[config.mk]
export PLATFORM = ihp-sg13g2
export DESIGN_NAME = pc_stack_unit
export DESIGN_NICKNAME = d
export VERILOG_FILES = /design/src/rtl/pc_stack_unit.sv
export SDC_FILE = /design/constraint.sdc
export NUM_CORES = 1
export LEC_CHECK = 0
export ABC_AREA = 1
export BUFFER_PORTS_ARGS = -buffer_cell sg13g2_buf_2
export CAP_MARGIN = 15
export CELL_PAD_IN_SITES_DETAIL_PLACEMENT = 2
export CELL_PAD_IN_SITES_GLOBAL_PLACEMENT = 2
export CORE_ASPECT_RATIO = 1.75
export CORE_MARGIN = 25
export CORE_UTILIZATION = 41
export CTS_BUF_LIST = sg13g2_buf_8
export DETAILED_ROUTE_END_ITERATION = 6
export PLACE_DENSITY = 0.88
export SYNTH_ARGS = -nofsm -noshare
export SYNTH_HDL_FRONTEND = slang
export SYNTH_SLANG_ARGS = --single-unit
[constraint.sdc]
create_clock -name clk -period 2.1 [get_ports clk]
set_input_delay 0.42 -clock clk [delete_from_list [all_inputs] [get_ports clk]]
set_output_delay 0.42 -clock clk [all_outputs]
set_load 0.005 [all_outputs]
[src/rtl/pc_stack_unit.sv]
`default_nettype none
// ============================================================================
// Module      : pc_stack_unit
// Description : Program-counter successor with an internal hardware return
//               stack. Holds the fetch address and selects its next value
//               from increment, absolute/conditional jump, PC-relative
//               branch, call/return and interrupt vectoring, or holds on stall.
//
// Ports:
//   clk        - clock, all state updates on rising edge
//   rst        - synchronous active-high reset
//   stall      - hold all state this cycle
//   irq        - interrupt request (pushes pc_out, vectors to IRQ_VECTOR)
//   ret        - pop return stack into pc_out
//   call       - push pc_out+1, jump to pc_write
//   jmp, abs   - jump to pc_write
//   rel        - pc_out + sign-extended offset
//   pc_write   - absolute target address
//   offset     - signed relative offset
//   pc_out     - registered fetch address
//   pc_nxt     - pc_out+1 (combinational)
//   depth      - number of valid return-stack entries
//   stack_err  - sticky overflow/underflow flag
//
// Revision    : 1.0 - initial release
// ============================================================================
module pc_stack_unit #(
    parameter int                ADDR_W       = 16,
    parameter int                OFF_W        = 8,
    parameter int                STACK_DEPTH  = 8,
    parameter logic [ADDR_W-1:0] RESET_VECTOR = '0,
    parameter logic [ADDR_W-1:0] IRQ_VECTOR   = ADDR_W'(4)
) (
    input  logic                             clk,
    input  logic                             rst,
    input  logic                             stall,
    input  logic                             irq,
    input  logic                             ret,
    input  logic                             call,
    input  logic                             jmp,
    input  logic                             abs,
    input  logic                             rel,
    input  logic [ADDR_W-1:0]                pc_write,
    input  logic [OFF_W-1:0]                 offset,
    output logic [ADDR_W-1:0]                pc_out,
    output logic [ADDR_W-1:0]                pc_nxt,
    output logic [$clog2(STACK_DEPTH):0]     depth,
    output logic                             stack_err
);

    localparam int               c_PTR_W = $clog2(STACK_DEPTH);
    localparam logic [c_PTR_W:0] c_FULL  = (c_PTR_W + 1)'(STACK_DEPTH);

    logic [ADDR_W-1:0]  r_pc;
    logic [c_PTR_W:0]   r_depth;
    logic               r_err;
    logic [ADDR_W-1:0]  r_stack [STACK_DEPTH];

    logic [ADDR_W-1:0]  w_pc_nxt;
    logic [ADDR_W-1:0]  w_off_ext;
    logic [ADDR_W-1:0]  w_pc_d;
    logic [c_PTR_W:0]   w_depth_d;
    logic               w_err_d;
    logic               w_push;
    logic [ADDR_W-1:0]  w_push_val;
    logic               w_wr_en;
    logic               w_full;
    logic               w_empty;
    logic [c_PTR_W-1:0] w_wr_idx;
    logic [c_PTR_W-1:0] w_top_idx;

    assign w_pc_nxt  = r_pc + 1'b1;
    assign w_full    = (r_depth == c_FULL);
    assign w_empty   = (r_depth == '0);
    // Low bits of depth address the next free slot; when full they wrap to 0,
    // but a push on full is dropped so that slot is never written then.
    assign w_wr_idx  = r_depth[c_PTR_W-1:0];
    assign w_top_idx = r_depth[c_PTR_W-1:0] - 1'b1;

    generate
        if (OFF_W < ADDR_W) begin : g_sext
            assign w_off_ext = {{(ADDR_W - OFF_W){offset[OFF_W-1]}}, offset};
        end else begin : g_nosext
            assign w_off_ext = offset;
        end
    endgenerate

    // Next-state selection in strict priority order; only the winner acts.
    always_comb begin
        w_pc_d     = r_pc;
        w_depth_d  = r_depth;
        w_err_d    = r_err;
        w_push     = 1'b0;
        w_push_val = w_pc_nxt;
        if (!stall) begin
            if (irq) begin
                // Push the interrupted address itself so it re-executes.
                w_push     = 1'b1;
                w_push_val = r_pc;
                w_pc_d     = IRQ_VECTOR;
            end else if (ret) begin
                if (w_empty) begin
                    w_err_d = 1'b1;
                    w_pc_d  = w_pc_nxt;
                end else begin
                    w_pc_d    = r_stack[w_top_idx];
                    w_depth_d = r_depth - 1'b1;
                end
            end else if (call) begin
                w_push = 1'b1;
                w_pc_d = pc_write;
            end else if (jmp || abs) begin
                w_pc_d = pc_write;
            end else if (rel) begin
                w_pc_d = r_pc + w_off_ext;
            end else begin
                w_pc_d = w_pc_nxt;
            end

            // Overflowing push is dropped but the jump itself still happens.
            if (w_push) begin
                if (w_full) begin
                    w_err_d = 1'b1;
                end else begin
                    w_depth_d = r_depth + 1'b1;
                end
            end
        end
    end

    assign w_wr_en = w_push && !w_full && !rst;

    always_ff @(posedge clk) begin
        if (rst) begin
            r_pc    <= RESET_VECTOR;
            r_depth <= '0;
            r_err   <= 1'b0;
        end else begin
            r_pc    <= w_pc_d;
            r_depth <= w_depth_d;
            r_err   <= w_err_d;
        end
    end

    // Stack contents need no reset; validity is tracked by r_depth.
    always_ff @(posedge clk) begin
        if (w_wr_en) begin
            r_stack[w_wr_idx] <= w_push_val;
        end
    end

    assign pc_out    = r_pc;
    assign pc_nxt    = w_pc_nxt;
    assign depth     = r_depth;
    assign stack_err = r_err;

endmodule
`default_nettype wire

## Word level (Yosys, flattened, before mapping)

Memory sizes are Yosys's and may differ from the RTL's.
Index checks and enable logic that the tools add are counted.

| word-level totals | value |
|---|---|
| flip-flop bits (word level) | 21 |
| latch bits | 0 |
| memory bits (writable) | 128 |
| ROM bits | 0 |
| bits of input ports | 33 |
| output and inout port bits | 37 |
| word-level logic and storage cells | 41 |
| memories | 1 |

| cells by class | value |
|---|---|
| add/sub/neg operators | 5 |
| multipliers | 0 |
| div/mod/pow operators | 0 |
| $lt $le $gt $ge | 0 |
| equal/unequal tests | 1 |
| shift-type cells | 0 |
| multiplexer cells | 25 |
| bitwise logic cells | 0 |
| reduce and logical (&&, ||, !) cells | 6 |

Memories:

| memory | depth | bits a word | read ports | clocked after Yosys merged registers in | wr ports | line | text |
|---|---|---|---|---|---|---|---|
| r_stack | 8 | 16 | 1 | 0 | 1 | 57 | `logic [ADDR_W-1:0] r_stack [STACK_DEPTH];` |

Operator list:

| cell | count |
|---|---|
| two-way mux 16 bit | 8 |
| two-way mux 4 bit | 5 |
| adder 16 x 1 -> 16 bit, second input constant | 1 |
| adder 16 bit | 1 |
| two-way mux 1 bit | 12 |
| adder 4 x 1 -> 4 bit, second input constant | 1 |
| == test 4 bit, second input constant | 1 |
| logical NOT 4 bit | 1 |
| subtractor 4 x 1 -> 4 bit, second input constant | 1 |
| subtractor 3 x 1 -> 3 bit, second input constant | 1 |
| logical AND 1 bit | 2 |
| logical NOT 1 bit | 2 |
| logical OR 1 bit | 1 |

## Depth between registers and ports, before layout

Gate-level depths: netlist of the first run.

| depth | value |
|---|---|
| depth after elaboration | 9 |
| gate-level depth with buffers | 26 |
| gate-level depth less buffers | 25 |

## Worst setup path before layout of the first run

No wires, ideal clock.

| timing path | value |
|---|---|
| kind | register to output |
| start point | reg r_pc[0] (netlist: pc_out[0]) |
| end point | out pc_nxt[15] |
| arrival time | 1,521 ps |
| required time | 1,680 ps |
| setup slack | 159 ps |
| stages on the path, launching flop included | 21 |
| path buffers | 1 |
| cell sequence | dfrbpq_1 buf_16 nand2_2 nor2_2 inv_2 nor2_2 inv_2 nor2_2 inv_2 nor3_2 nand2_2 nor2_2 nand2_2 nor2_2 inv_2 nor2_2 inv_2 nor3_2 nand2_1 xnor2_1 inv_2 |

| between the ends | value |
|---|---|
| cells in the longest elaborated chain, start to end | 1 |

Ends and longest elaborated chain:

| what | line | text |
|---|---|---|
| from (decl) | 54 | `logic [ADDR_W-1:0] r_pc;` |
| from (signal assigned) | 139 | `r_pc <= w_pc_d;` |
| adder 16 x 1 -> 16 bit | 72 | `assign w_pc_nxt = r_pc + 1'b1;` |
| to (decl) | 46 | `output logic [ADDR_W-1:0] pc_nxt,` |

No other way between the ends.

## Worst setup path in the final report of the first run

| timing path | value |
|---|---|
| start point | reg r_pc[0] (netlist: pc_out[0]) |
| end point | out pc_nxt[5] |

The elaborated chain is that of the path after synthesis.

==> run summary, run 1 <==
Run status: complete, but fails checks
Failing checks: fanout limit, setup timing
Overall global routing resource usage: 0.132
RSZ-0062 raised after global routing: true
Top-area cell type share of the netlist area: 0.489
Hold_sp: r_stack[0][9]
Clock buffer depth: 3
Initial Utilization: 0.417
Vias in the first global route: 9,655
Final WL: 65,000 µm
Critical R2R Capture: pc_out[5]
Pwr/cell area: 462 nW/µm²
DRC errors left: 0
Commonest cells in the netlist: 154 x a21oi_1, 149 x dfrbpq_1, 120 x nor2_1, 105 x nand2_1, 63 x o21ai_1
Final worst setup slack: -0.593 ns
Average routed wire per standard cell: 46.8 µm
Worst-path clk slew: 0.03 ns
Ratio of cells with drive above 1 in the final layout: 0.217
Global-route wire length before repair: 84,700 µm
Post-synthesis sequential area ratio: 0.489
Cells on worst reg2reg path: 25
Crit-path max FO: 3
Overflow after GRT: 0
Syn Inst Count: 969
Top-count cell post-synth: a21oi_1
CTS root buffer: buf_8
Clock skew: 0.0186 ns
# setup viols final: 84
Die Area: 58,800 µm²
Max VDD drop: 14.3 mV
Critical R2R Launch: pc_out[0]
Synth warnings: 1
Overall die height: 303 µm
DR vias: 10,300
Fin. max-slew vios: 0
Leak: 1120 nW
Worst EP arrival: 2.27 ns
Minimum clock period: 2.69 ns
Htree depth: 5
Seq. cell area: 7310 µm²
TritonCTS Buffers: 49
Mapped Area: 14,900 µm²
Critical path class: reg -> out
DRT Pass-1 Iters: 5
I/O Buffers: 69
Hold buffer count at CTS: 0
Hold Path Depth: 2
F_max: 371 MHz
Clk sinks: 149
Die width: 194 µm
Count of cell types in the netlist: 32
Max-fanout violation count: 1
Inserted Diodes: 0
WHS: 0.307 ns
Yosys top cell by area: dfrbpq_1
Area grow syn2layout: 30.8%
DP HPWL: 31,800 µm
Hold path endpoint: r_stack[0][9]
1st-iter DRT viols: 1,125
Setup TNS: -18.35 ns
CP endpoint kind: output port
Reg2reg setup slack: -0.41 ns
Syn_area_per_cell: 15.4 µm²
Tapcells: 0
Initial antenna violation count: 0
Ports: 70
Area contributors post-synth: dfrbpq_1 49%, a21oi_1 9.4%, nor2_1 5.8%, nand2_1 5.1%, a22oi_1 4.5%
CP required: 1.68 ns
Via density: 7.41
CORE AREA: 35,800 µm²
Setup WS pre-CTS: -0.168 ns
Fillcell total: 2,237
Final hold vios: 0
Predominant post-synthesis flop cell: dfrbpq_1
Max Cap Viol: 0
Largest net degree at the start of global routing: 17
Startpoint Class: flop
Gpl congestion: 0.501
Worst min-delay path category: reg -> reg
Final Cycle Share: 1.28
CTS tree: done
Cell row count: 66
Final Net Count: 1,413
Yosys reg bits: 149
Routed Antenna Nets: 0
Skew-Pair Late Insertion Delay: 0.32 ns
Footprint of the multi-input gates: 6920 µm²
Slew headroom: 0.812
Slew @ Worst Pin: 0.471 ns
per-stage QoR:
stage	utilization	std cells	total power, W	area, µm²
finish	0.546	1389	0.00904	19500
global route	0.546	1389	0.00928	19500
CTS	0.526	1374	0.00856	18800
detailed placement	0.475	1246	0.00577	17000
global placement	0.475	1246	0.00569	17000
floorplan	-	1117	0.00537	16000
layout make-up:
cell class | instances | area share
Multi-Input combinational cell | 690 | 0.354
Tie cell | 149 | 0.0553
Clock inverter | 11 | 0.00306
Timing Repair Buffer | 281 | 0.135
Inverter | 60 | 0.0189
Clock buffer | 49 | 0.0592
Sequential cell | 149 | 0.374
layout by cell type (no fill, tap or decap), types with 6 or more instances in the layout:
| cell type | synthesis | layout |
|---|---|---|
| tiehi | 1 | 149 |
| buf_1 | 42 | 146 |
| dfrbpq_1 | 149 | 145 |
| nor2_1 | 120 | 114 |
| buf_2 | 12 | 107 |
| a21oi_1 | 154 | 106 |
| nand2_1 | 105 | 94 |
| buf_8 | 3 | 72 |
| o21ai_1 | 63 | 63 |
| a22oi_1 | 62 | 62 |
| a21oi_2 | 9 | 57 |
| nand3_1 | 52 | 52 |
| inv_1 | 50 | 51 |
| mux2_1 | 32 | 32 |
| xnor2_1 | 21 | 21 |
| nand2_2 | 8 | 19 |
| inv_2 | 9 | 18 |
| xor2_1 | 15 | 15 |
| nor2_2 | 7 | 13 |
| nand2b_1 | 7 | 7 |
| nand4_1 | 6 | 6 |
| nor2b_1 | 7 | 6 |
state kept, by name, indices dropped and copies added, names as in the netlist:
| signal | flops |
|---|---|
| depth | 4 |
| r_stack | 128 |
| stack_err | 1 |
| pc_out | 16 |
how the worst max path moves through the flow:
stage                   start          to  depth (start not counted)
floorplan           pc_out[0]  pc_nxt[15]                         20
global placement    offset[0]  pc_out[15]                         23
detailed placement  offset[0]  pc_out[14]                         22
CTS                 pc_out[0]  pc_nxt[15]                         20
global route        pc_out[0]  pc_nxt[15]                         20
finish              pc_out[0]   pc_nxt[5]                         21
cell families after synthesis:
family / synth area share
AO/OA/AOI/OAI: 0.191
multiplexers: 0.0389
AND/OR/NAND/NOR: 0.176
flip-flops: 0.489
XOR/XNOR: 0.0350
buffers and inverters: 0.0695
other: 0.000486
timing repair:
action	in CTS	in global routing
setup buffers	78	60
gates resized for setup	26	117
pin swaps	11	36
setup endpoints to repair	39	151
per-layer routing:
metal | vias to the layer above | global-route usage | wire length [µm]
Metal4 | 32 | 0.0302 | 9470
Metal3 | 862 | 0.155 | 22000
Metal2 | 5271 | 0.367 | 33400
Metal5 | - | 0 | 133
Metal1 | 4121 | - | -
power breakdown:
group / internal (W) / switching [W]
clock: 0.00173 / 0.00114
sequential: 0.00456 / 0.000287
combinational: 0.000449 / 0.000866
critical path, cell delays in order (launching register included):
cell	delay, ns
dfrbpq_2	0.20
nand2_2	0.07
nor2_2	0.09
inv_2	0.04
nor2_2	0.07
inv_2	0.05
nor2_2	0.09
buf_1	0.11
buf_1	0.10
buf_1	0.07
buf_1	0.07
buf_1	0.08
buf_1	0.08
buf_1	0.06
buf_1	0.07
buf_1	0.09
buf_1	0.08
buf_1	0.06
buf_1	0.08
buf_1	0.09
xnor2_1	0.18
buf_2	0.13
(Power assumes the default switching activity.)
==> run 2: changes to the inputs <==
==> constraint.sdc (replaced) <==
create_clock -name clk -period 2.1 [get_ports clk]
set_input_delay 0 -clock clk [delete_from_list [all_inputs] [get_ports clk]]
set_output_delay 0 -clock clk [all_outputs]
set_load 0.005 [all_outputs]
==> run 2 against run 1 <==
Net effect:
- the flow still finishes with violations (fanout limit, setup timing)
- core utilization decreased by 1.2 points
- first-iteration DRC count down 23%
- die area is the same
- count of clock-buffer cells in the layout stayed put
- critical path depth rose by 1
- combinational power shrank 6%
- critical path type is now reg -> reg
- routed wire length is 7.0% lower
==> run summary, run 2 (same netlist as run 1, synthesis figures left out) <==
Slew @ Worst Pin: 0.501 ns (was 0.471 ns)
Worst-path cell chain: nand2_2 -> nor2_2 -> inv_2 -> nor2_2 -> inv_2 -> nor2_2 -> inv_2 -> nor3_2 -> nand2_2 -> nor2_2 -> nand2_2 -> nor2_2 -> inv_2 -> nor2_2 -> inv_2 -> buf_2 -> nor2_2 -> xnor2_1 -> buf_1 -> a21oi_2 -> buf_8 -> o21ai_1 (was nand2_2 -> nor2_2 -> inv_2 -> nor2_2 -> inv_2 -> nor2_2 -> buf_1 -> buf_1 -> buf_1 -> buf_1 -> buf_1 -> buf_1 -> buf_1 -> buf_1 -> buf_1 -> buf_1 -> buf_1 -> buf_1 -> buf_1 -> xnor2_1 -> buf_2)
Pwr/cell area: 466 nW/µm² (was 462 nW/µm²)
Initial Utilization: 0.417 (unchanged)
Critical path startpoint: pc_out[0] (unchanged)
Cell family with most CP delay: simple AND/OR/NAND/NOR gates (was buffers and inverters)
Max Cap Viol: 0 (unchanged)
Max VDD drop: 12.2 mV (was 14.3 mV)
Final Net Count: 1,394 (was 1,413)
CP most frequent cell: nor2_2 (was buf_1)
WHS: 0.0469 ns (was 0.307 ns)
Worst min-delay path category: in -> reg (was reg -> reg)
Minimum clock period: 2.26 ns (was 2.69 ns)
Die Area: 58,800 µm² (unchanged)
Max-fanout violation count: 1 (unchanged)
Critical R2R Capture: r_stack[0][13] (was pc_out[5])
Clock group share of total power: 0.321 (was 0.318)
Switch share: 0.247 (was 0.254)
Final hold vios: 0 (unchanged)
Routed Antenna Nets: 0 (unchanged)
Footprint of the multi-input gates: 6830 µm² (was 6920 µm²)
Commonest non-fill, non-tap cell in the layout: tiehi (unchanged)
I/O Buffers: 69 (unchanged)
Global-route wire length before repair: 75,200 µm (was 84,700 µm)
CTS root buffer: buf_8 (unchanged)
Most frequent cells in the layout: 149 x tiehi, 145 x dfrbpq_1, 139 x buf_1, 123 x a21oi_1, 115 x nor2_1 (was 149 x tiehi, 146 x buf_1, 145 x dfrbpq_1, 114 x nor2_1, 107 x buf_2)
Gpl congestion: 0.499 (was 0.501)
Die width: 194 µm (unchanged)
Failing checks: fanout limit, setup timing (unchanged)
Ratio of cells with drive above 1 in the final layout: 0.191 (was 0.217)
Clk sinks: 149 (unchanged)
Slowest Stage Delay on Critical Path: 0.20 ns (about the same)
Largest net degree at the start of global routing: 17 (unchanged)
Design area: 19,100 µm² (was 19,500 µm²)
Area grow syn2layout: 27.9% (was 30.8%)
DRT Pass-1 Iters: 7 (was 5)
# setup viols final: 51 (was 84)
Area post-placement: 16,800 µm² (was 17,000 µm²)
RSZ-0062 raised after global routing: true (unchanged)
Via density: 7.09 (was 7.41)
Fillcell total: 2,290 (was 2,237)
Cells on worst reg2reg path: 22 (was 25)
CORE AREA: 35,800 µm² (unchanged)
Skew-Pair Late Insertion Delay: 0.32 ns (about the same)
Biggest register: r_stack (unchanged)
CP endpoint kind: flop (was output port)
Switch Pwr: 0.00220 W (was 0.00230 W)
Slowest stage cell, crit path: dfrbpq_2 (unchanged)
Startpoint Class: flop (unchanged)
Reg2reg setup slack: -0.16 ns (was -0.41 ns)
Fin. max-slew vios: 0 (unchanged)
Initial antenna violation count: 0 (unchanged)
Overall die height: 303 µm (unchanged)
Ports: 70 (unchanged)
Combinational power share: 0.138 (was 0.146)
Final worst setup slack: -0.162 ns (was -0.593 ns)
Htree depth: 5 (unchanged)
Crit-path max FO: 8 (was 3)
Worst-path clk slew: 0.03 ns (about the same)
DP HPWL: 31,200 µm (was 31,800 µm)
Overall global routing resource usage: 0.116 (was 0.132)
Tapcells: 0 (unchanged)
Final WL: 60,400 µm (was 65,000 µm)
Critical path buffers and inverters: 8 (was 16)
Max FFs per register: 128 (unchanged)
Register share of total power: 0.542 (was 0.537)
Clock buffer depth: 3 (unchanged)
Slew headroom: 0.800 (was 0.812)
Clock skew: 0.0173 ns (was 0.0186 ns)
Inserted Diodes: 0 (unchanged)
Critical R2R Launch: pc_out[0] (unchanged)
Average routed wire per standard cell: 44.1 µm (was 46.8 µm)
1st-iter DRT viols: 869 (was 1,125)
Critical path class: reg -> reg (was reg -> out)
Seq. cell area: 7310 µm² (unchanged)
Vias in the first global route: 8,977 (was 9,655)
DR vias: 9,713 (was 10,300)
Worst EP arrival: 2.42 ns (was 2.27 ns)
CTS tree: done (unchanged)
Final Cycle Share: 1.08 (was 1.28)
Setup WS pre-CTS: -0.0687 ns (was -0.168 ns)
Cell row count: 66 (unchanged)
Overall power: 0.00891 W (was 0.00904 W)
P_int: 0.00671 W (was 0.00674 W)
Leak: 1130 nW (was 1120 nW)
F_max: 442 MHz (was 371 MHz)
Crit path to: r_stack[0][13] (was pc_nxt[5])
Run status: complete, but fails checks (unchanged)
Overflow after GRT: 0 (unchanged)
DRC errors left: 0 (unchanged)
TritonCTS Buffers: 49 (unchanged)
CP required: 2.26 ns (was 1.68 ns)
Crit. path cell count: 22 (was 21)
run 2: worst min-delay path by stage:
stage                             from          to  slack [ns]  cells after the start
after floorplan                    rst  pc_out[15]        0.15                      2
after global placement             rst   pc_out[3]        0.22                      2
after detailed placement           rst   pc_out[3]        0.22                      2
after CTS                 pc_write[14]  pc_out[14]       0.002                      5
after global routing      pc_write[14]  pc_out[14]        0.03                      5
final                     pc_write[14]  pc_out[14]        0.05                      5
run 2: metal layers:
layer   vias up  wire length, µm  track usage  share of wire
Metal5        -               20            0        0.00033
Metal4        9             6700       0.0153           0.11
Metal3      620            21100        0.143           0.35
Metal2     5015            32600        0.325           0.54
Metal1     4069                -            -              -
run 2: worst reg2reg max path: stages (launching register included):
cell and delay (ns):
dfrbpq_2 0.20, nand2_2 0.07, nor2_2 0.09, inv_2 0.05, nor2_2 0.07, inv_2 0.05
nor2_2 0.08, inv_2 0.06, nor3_2 0.10, nand2_2 0.07, nor2_2 0.08, nand2_2 0.08
nor2_2 0.10, inv_2 0.04, nor2_2 0.07, inv_2 0.06, buf_2 0.08, nor2_2 0.05
xnor2_1 0.19, buf_1 0.15, a21oi_2 0.08, buf_8 0.11, o21ai_1 0.15
run 2: timing repair:
| action | in CTS | in global routing |
|---|---|---|
| setup endpoints to repair | 26 | 111 |
| hold buffers | 7 | 0 |
| gates cloned | 0 | 0 |
| resized for setup | 4 | 77 |
| setup buffers | 43 | 59 |
| pin swaps | 9 | 40 |
| hold endpoints to repair | 7 | 0 |
run 2: power by group through the flow:
stage	clock, W	sequential (W)	combinational, W
after floorplan	0	0.00472	0.000657
after global placement	0	0.00477	0.000898
after detailed placement	0	0.00479	0.000949
after CTS	0.00270	0.00478	0.00102
after global routing	0.00296	0.00485	0.00132
final	0.00286	0.00482	0.00123
run 2: stage by stage:
step	utilization	std cells	TNS (ns)
5_1_grt	0.534	1370	-14.12
4_1_cts	0.515	1330	0
3_5_place_dp	0.468	1220	-0.256
6_report	0.534	1370	-3.47
3_3_place_gp	0.468	1220	0
2_1_floorplan	-	1117	0
run 2: area by class of cell:
class / instances / share of cell area
timing repair buffer: 262 / 0.121
clock inverter: 11 / 0.00313
multi-input combinational: 690 / 0.357
inverter: 60 / 0.0187
tie: 149 / 0.0566
sequential: 149 / 0.382
clock buffer: 49 / 0.0605
==> run 3: changes to the inputs <==
- CORE_ASPECT_RATIO: 1.75 -> not set
==> run 3 against run 2 <==
Net effect:
- the run still ends with fanout limit, setup timing unresolved
- clock skew is 0.0087 ns lower
- non-clock buffer count shrank 49
- hold slack lost 0.013 ns
- cell count shrank 3.6%
- count of clock-buffer cells in the layout is the same
- total power fell by 3.1%
- flip-flop and latch count is the same
- sequential share of layout area up 1.2 points
- first-iteration DRC count is 39% lower
- combinational power shrank 11%
- via count fell by 13%
- core utilization decreased by 1.8 points
- largest cell class unchanged
- largest power group unchanged
==> run summary, run 3 (same netlist as run 1, synthesis figures left out) <==
Final Net Count: 1,345 (was 1,394)
F_max: 435 MHz (was 442 MHz)
Initial Utilization: 0.416 (was 0.417)
Largest net degree at the start of global routing: 17 (unchanged)
Ports: 70 (unchanged)
DRT Pass-1 Iters: 5 (was 7)
Startpoint Class: flop (unchanged)
DP HPWL: 30,900 µm (was 31,200 µm)
Final hold vios: 0 (unchanged)
Average routed wire per standard cell: 35.7 µm (was 44.1 µm)
Fillcell total: 2,319 (was 2,290)
Htree depth: 5 (unchanged)
Critical path class: reg -> reg (unchanged)
Clock buffer depth: 3 (unchanged)
Initial antenna violation count: 0 (unchanged)
Area grow syn2layout: 23.9% (was 27.9%)
Footprint of the multi-input gates: 6730 µm² (was 6830 µm²)
Pwr/cell area: 467 nW/µm² (was 466 nW/µm²)
CORE AREA: 35,900 µm² (was 35,800 µm²)
Max FFs per register: 128 (unchanged)
CTS root buffer: buf_8 (unchanged)
Vias in the first global route: 8,481 (was 8,977)
Final worst setup slack: -0.197 ns (was -0.162 ns)
Via density: 6.37 (was 7.09)
Clk sinks: 149 (unchanged)
Worst-path clk slew: 0.03 ns (about the same)
Slew @ Worst Pin: 0.589 ns (was 0.501 ns)
Biggest register: r_stack (unchanged)
Overall global routing resource usage: 0.0955 (was 0.116)
I/O Buffers: 69 (unchanged)
# setup viols final: 19 (was 51)
Setup WS pre-CTS: -0.0467 ns (was -0.0687 ns)
Leak: 1160 nW (was 1130 nW)
Slowest Stage Delay on Critical Path: 0.23 ns (was 0.20 ns)
Worst min-delay path category: in -> reg (unchanged)
Most frequent cells in the layout: 149 x tiehi, 146 x dfrbpq_1, 137 x a21oi_1, 118 x nor2_1, 112 x buf_1 (was 149 x tiehi, 145 x dfrbpq_1, 139 x buf_1, 123 x a21oi_1, 115 x nor2_1)
Ratio of cells with drive above 1 in the final layout: 0.163 (was 0.191)
DR vias: 8,412 (was 9,713)
Clock skew: 0.00858 ns (was 0.0173 ns)
CP endpoint kind: flop (unchanged)
1st-iter DRT viols: 529 (was 869)
Max-fanout violation count: 1 (unchanged)
Tapcells: 0 (unchanged)
TritonCTS Buffers: 49 (unchanged)
Post-Route Utilization: 0.515 (was 0.534)
Die width: 241 µm (was 194 µm)
Crit-path max FO: 5 (was 8)
Seq. cell area: 7300 µm² (was 7310 µm²)
CP required: 2.28 ns (was 2.26 ns)
DRC errors left: 0 (unchanged)
Inserted Diodes: 0 (unchanged)
Minimum clock period: 2.30 ns (was 2.26 ns)
Skew-Pair Late Insertion Delay: 0.31 ns (was 0.32 ns)
Cell row count: 50 (was 66)
Slew headroom: 0.765 (was 0.800)
Max Cap Viol: 0 (unchanged)
Slowest stage cell, crit path: dfrbpq_2 (unchanged)
Overflow after GRT: 0 (unchanged)
Worst-path cell chain: nand2_2 -> nor2_2 -> inv_2 -> nor2_2 -> inv_2 -> nor2_2 -> inv_2 -> nor3_2 -> nand2_2 -> nor2_2 -> nand2_2 -> nor2_2 -> inv_2 -> nor2_2 -> inv_2 -> nor3_2 -> nand2_1 -> xnor2_1 -> buf_1 -> inv_2 -> o21ai_1 -> nand2_2 -> nand2_2 -> a21oi_2 (was nand2_2 -> nor2_2 -> inv_2 -> nor2_2 -> inv_2 -> nor2_2 -> inv_2 -> nor3_2 -> nand2_2 -> nor2_2 -> nand2_2 -> nor2_2 -> inv_2 -> nor2_2 -> inv_2 -> buf_2 -> nor2_2 -> xnor2_1 -> buf_1 -> a21oi_2 -> buf_8 -> o21ai_1)
Die Area: 58,000 µm² (was 58,800 µm²)
Failing checks: fanout limit, setup timing (unchanged)
Max VDD drop: 10.1 mV (was 12.2 mV)
RSZ-0062 raised after global routing: true (unchanged)
Routed Antenna Nets: 0 (unchanged)
DR WL Metal4: 1860 µm (was 6700 µm)
Overall die height: 241 µm (was 303 µm)
Final Cycle Share: 1.09 (was 1.08)
WL Metal2: 27,000 µm (was 32,600 µm)
CTS tree: done (unchanged)
Routed wl Metal3: 18,300 µm (was 21,100 µm)
Commonest non-fill, non-tap cell in the layout: tiehi (unchanged)
Final WL: 47,200 µm (was 60,400 µm)
Reg2reg setup slack: -0.20 ns (was -0.16 ns)
Fin. max-slew vios: 0 (unchanged)
Worst EP arrival: 2.48 ns (was 2.42 ns)
Global-route wire length before repair: 63,800 µm (was 75,200 µm)
Gpl congestion: 0.523 (was 0.499)
Run status: complete, but fails checks (unchanged)
## run 3: power breakdown
part	internal (W)	total (W)	switching (W)
clock network	0.00172	0.00276	0.00103
registers	0.00456	0.00479	0.000232
logic	0.000399	0.00109	0.000687
## run 3: repair_timing
item / CTS / global route
gates resized for setup: 6 / 42
setup buffers: 7 / 28
pin swaps: 8 / 24
endpoints found under the setup margin: 12 / 77
hold buffers: 4 / 0
hold endpoints to repair: 5 / 0
## run 3: final timing paths
| path | from | end | cells after the start |
|---|---|---|---|
| setup / recovery | pc_out[1] | pc_out[15] | 24 |
| hold / removal | call | depth[0] | 4 |
| setup reg to reg | pc_out[1] | pc_out[15] | 24 |
| hold reg to reg | r_stack[7][4] | r_stack[7][4] | 2 |
## run 3: stage by stage
step / hold slack, ns / total power [W] / area (µm²) / TNS [ns] / cells
after floorplan: 0.150 / 0.00537 / 16000 / 0 / 1117
after global placement: 0.177 / 0.00567 / 16700 / 0 / 1222
after detailed placement: 0.180 / 0.00575 / 16700 / -0.0871 / 1222
after CTS: 0.00635 / 0.00847 / 18100 / -0.0259 / 1293
after global routing: 0.0319 / 0.00892 / 18500 / -6.01 / 1321
final: 0.0344 / 0.00864 / 18500 / -1.78 / 1321
## run 3: worst max-delay path, delay by kind of cell (launching register included)
kind            cells  cell delay (ns)
simple gates       14             1.15
buf+inv             7             0.44
compound gates      2             0.20
flops               1             0.23
xor+xnor            1             0.16
## run 3: routing by layer
layer,vias to the layer above,share of wire,track usage
Metal5,-,0.00032,0
Metal4,4,0.039,0.000449
Metal3,238,0.39,0.139
Metal2,4193,0.57,0.255
Metal1,3977,-,-
## run 3: area by class of cell
type | count | area share
clock buffer | 49 | 0.0624
clock inverter | 11 | 0.00323
inverter | 60 | 0.0189
multi-input combinational | 690 | 0.363
sequential | 149 | 0.395
tie | 149 | 0.0584
timing repair buffer | 213 | 0.0989
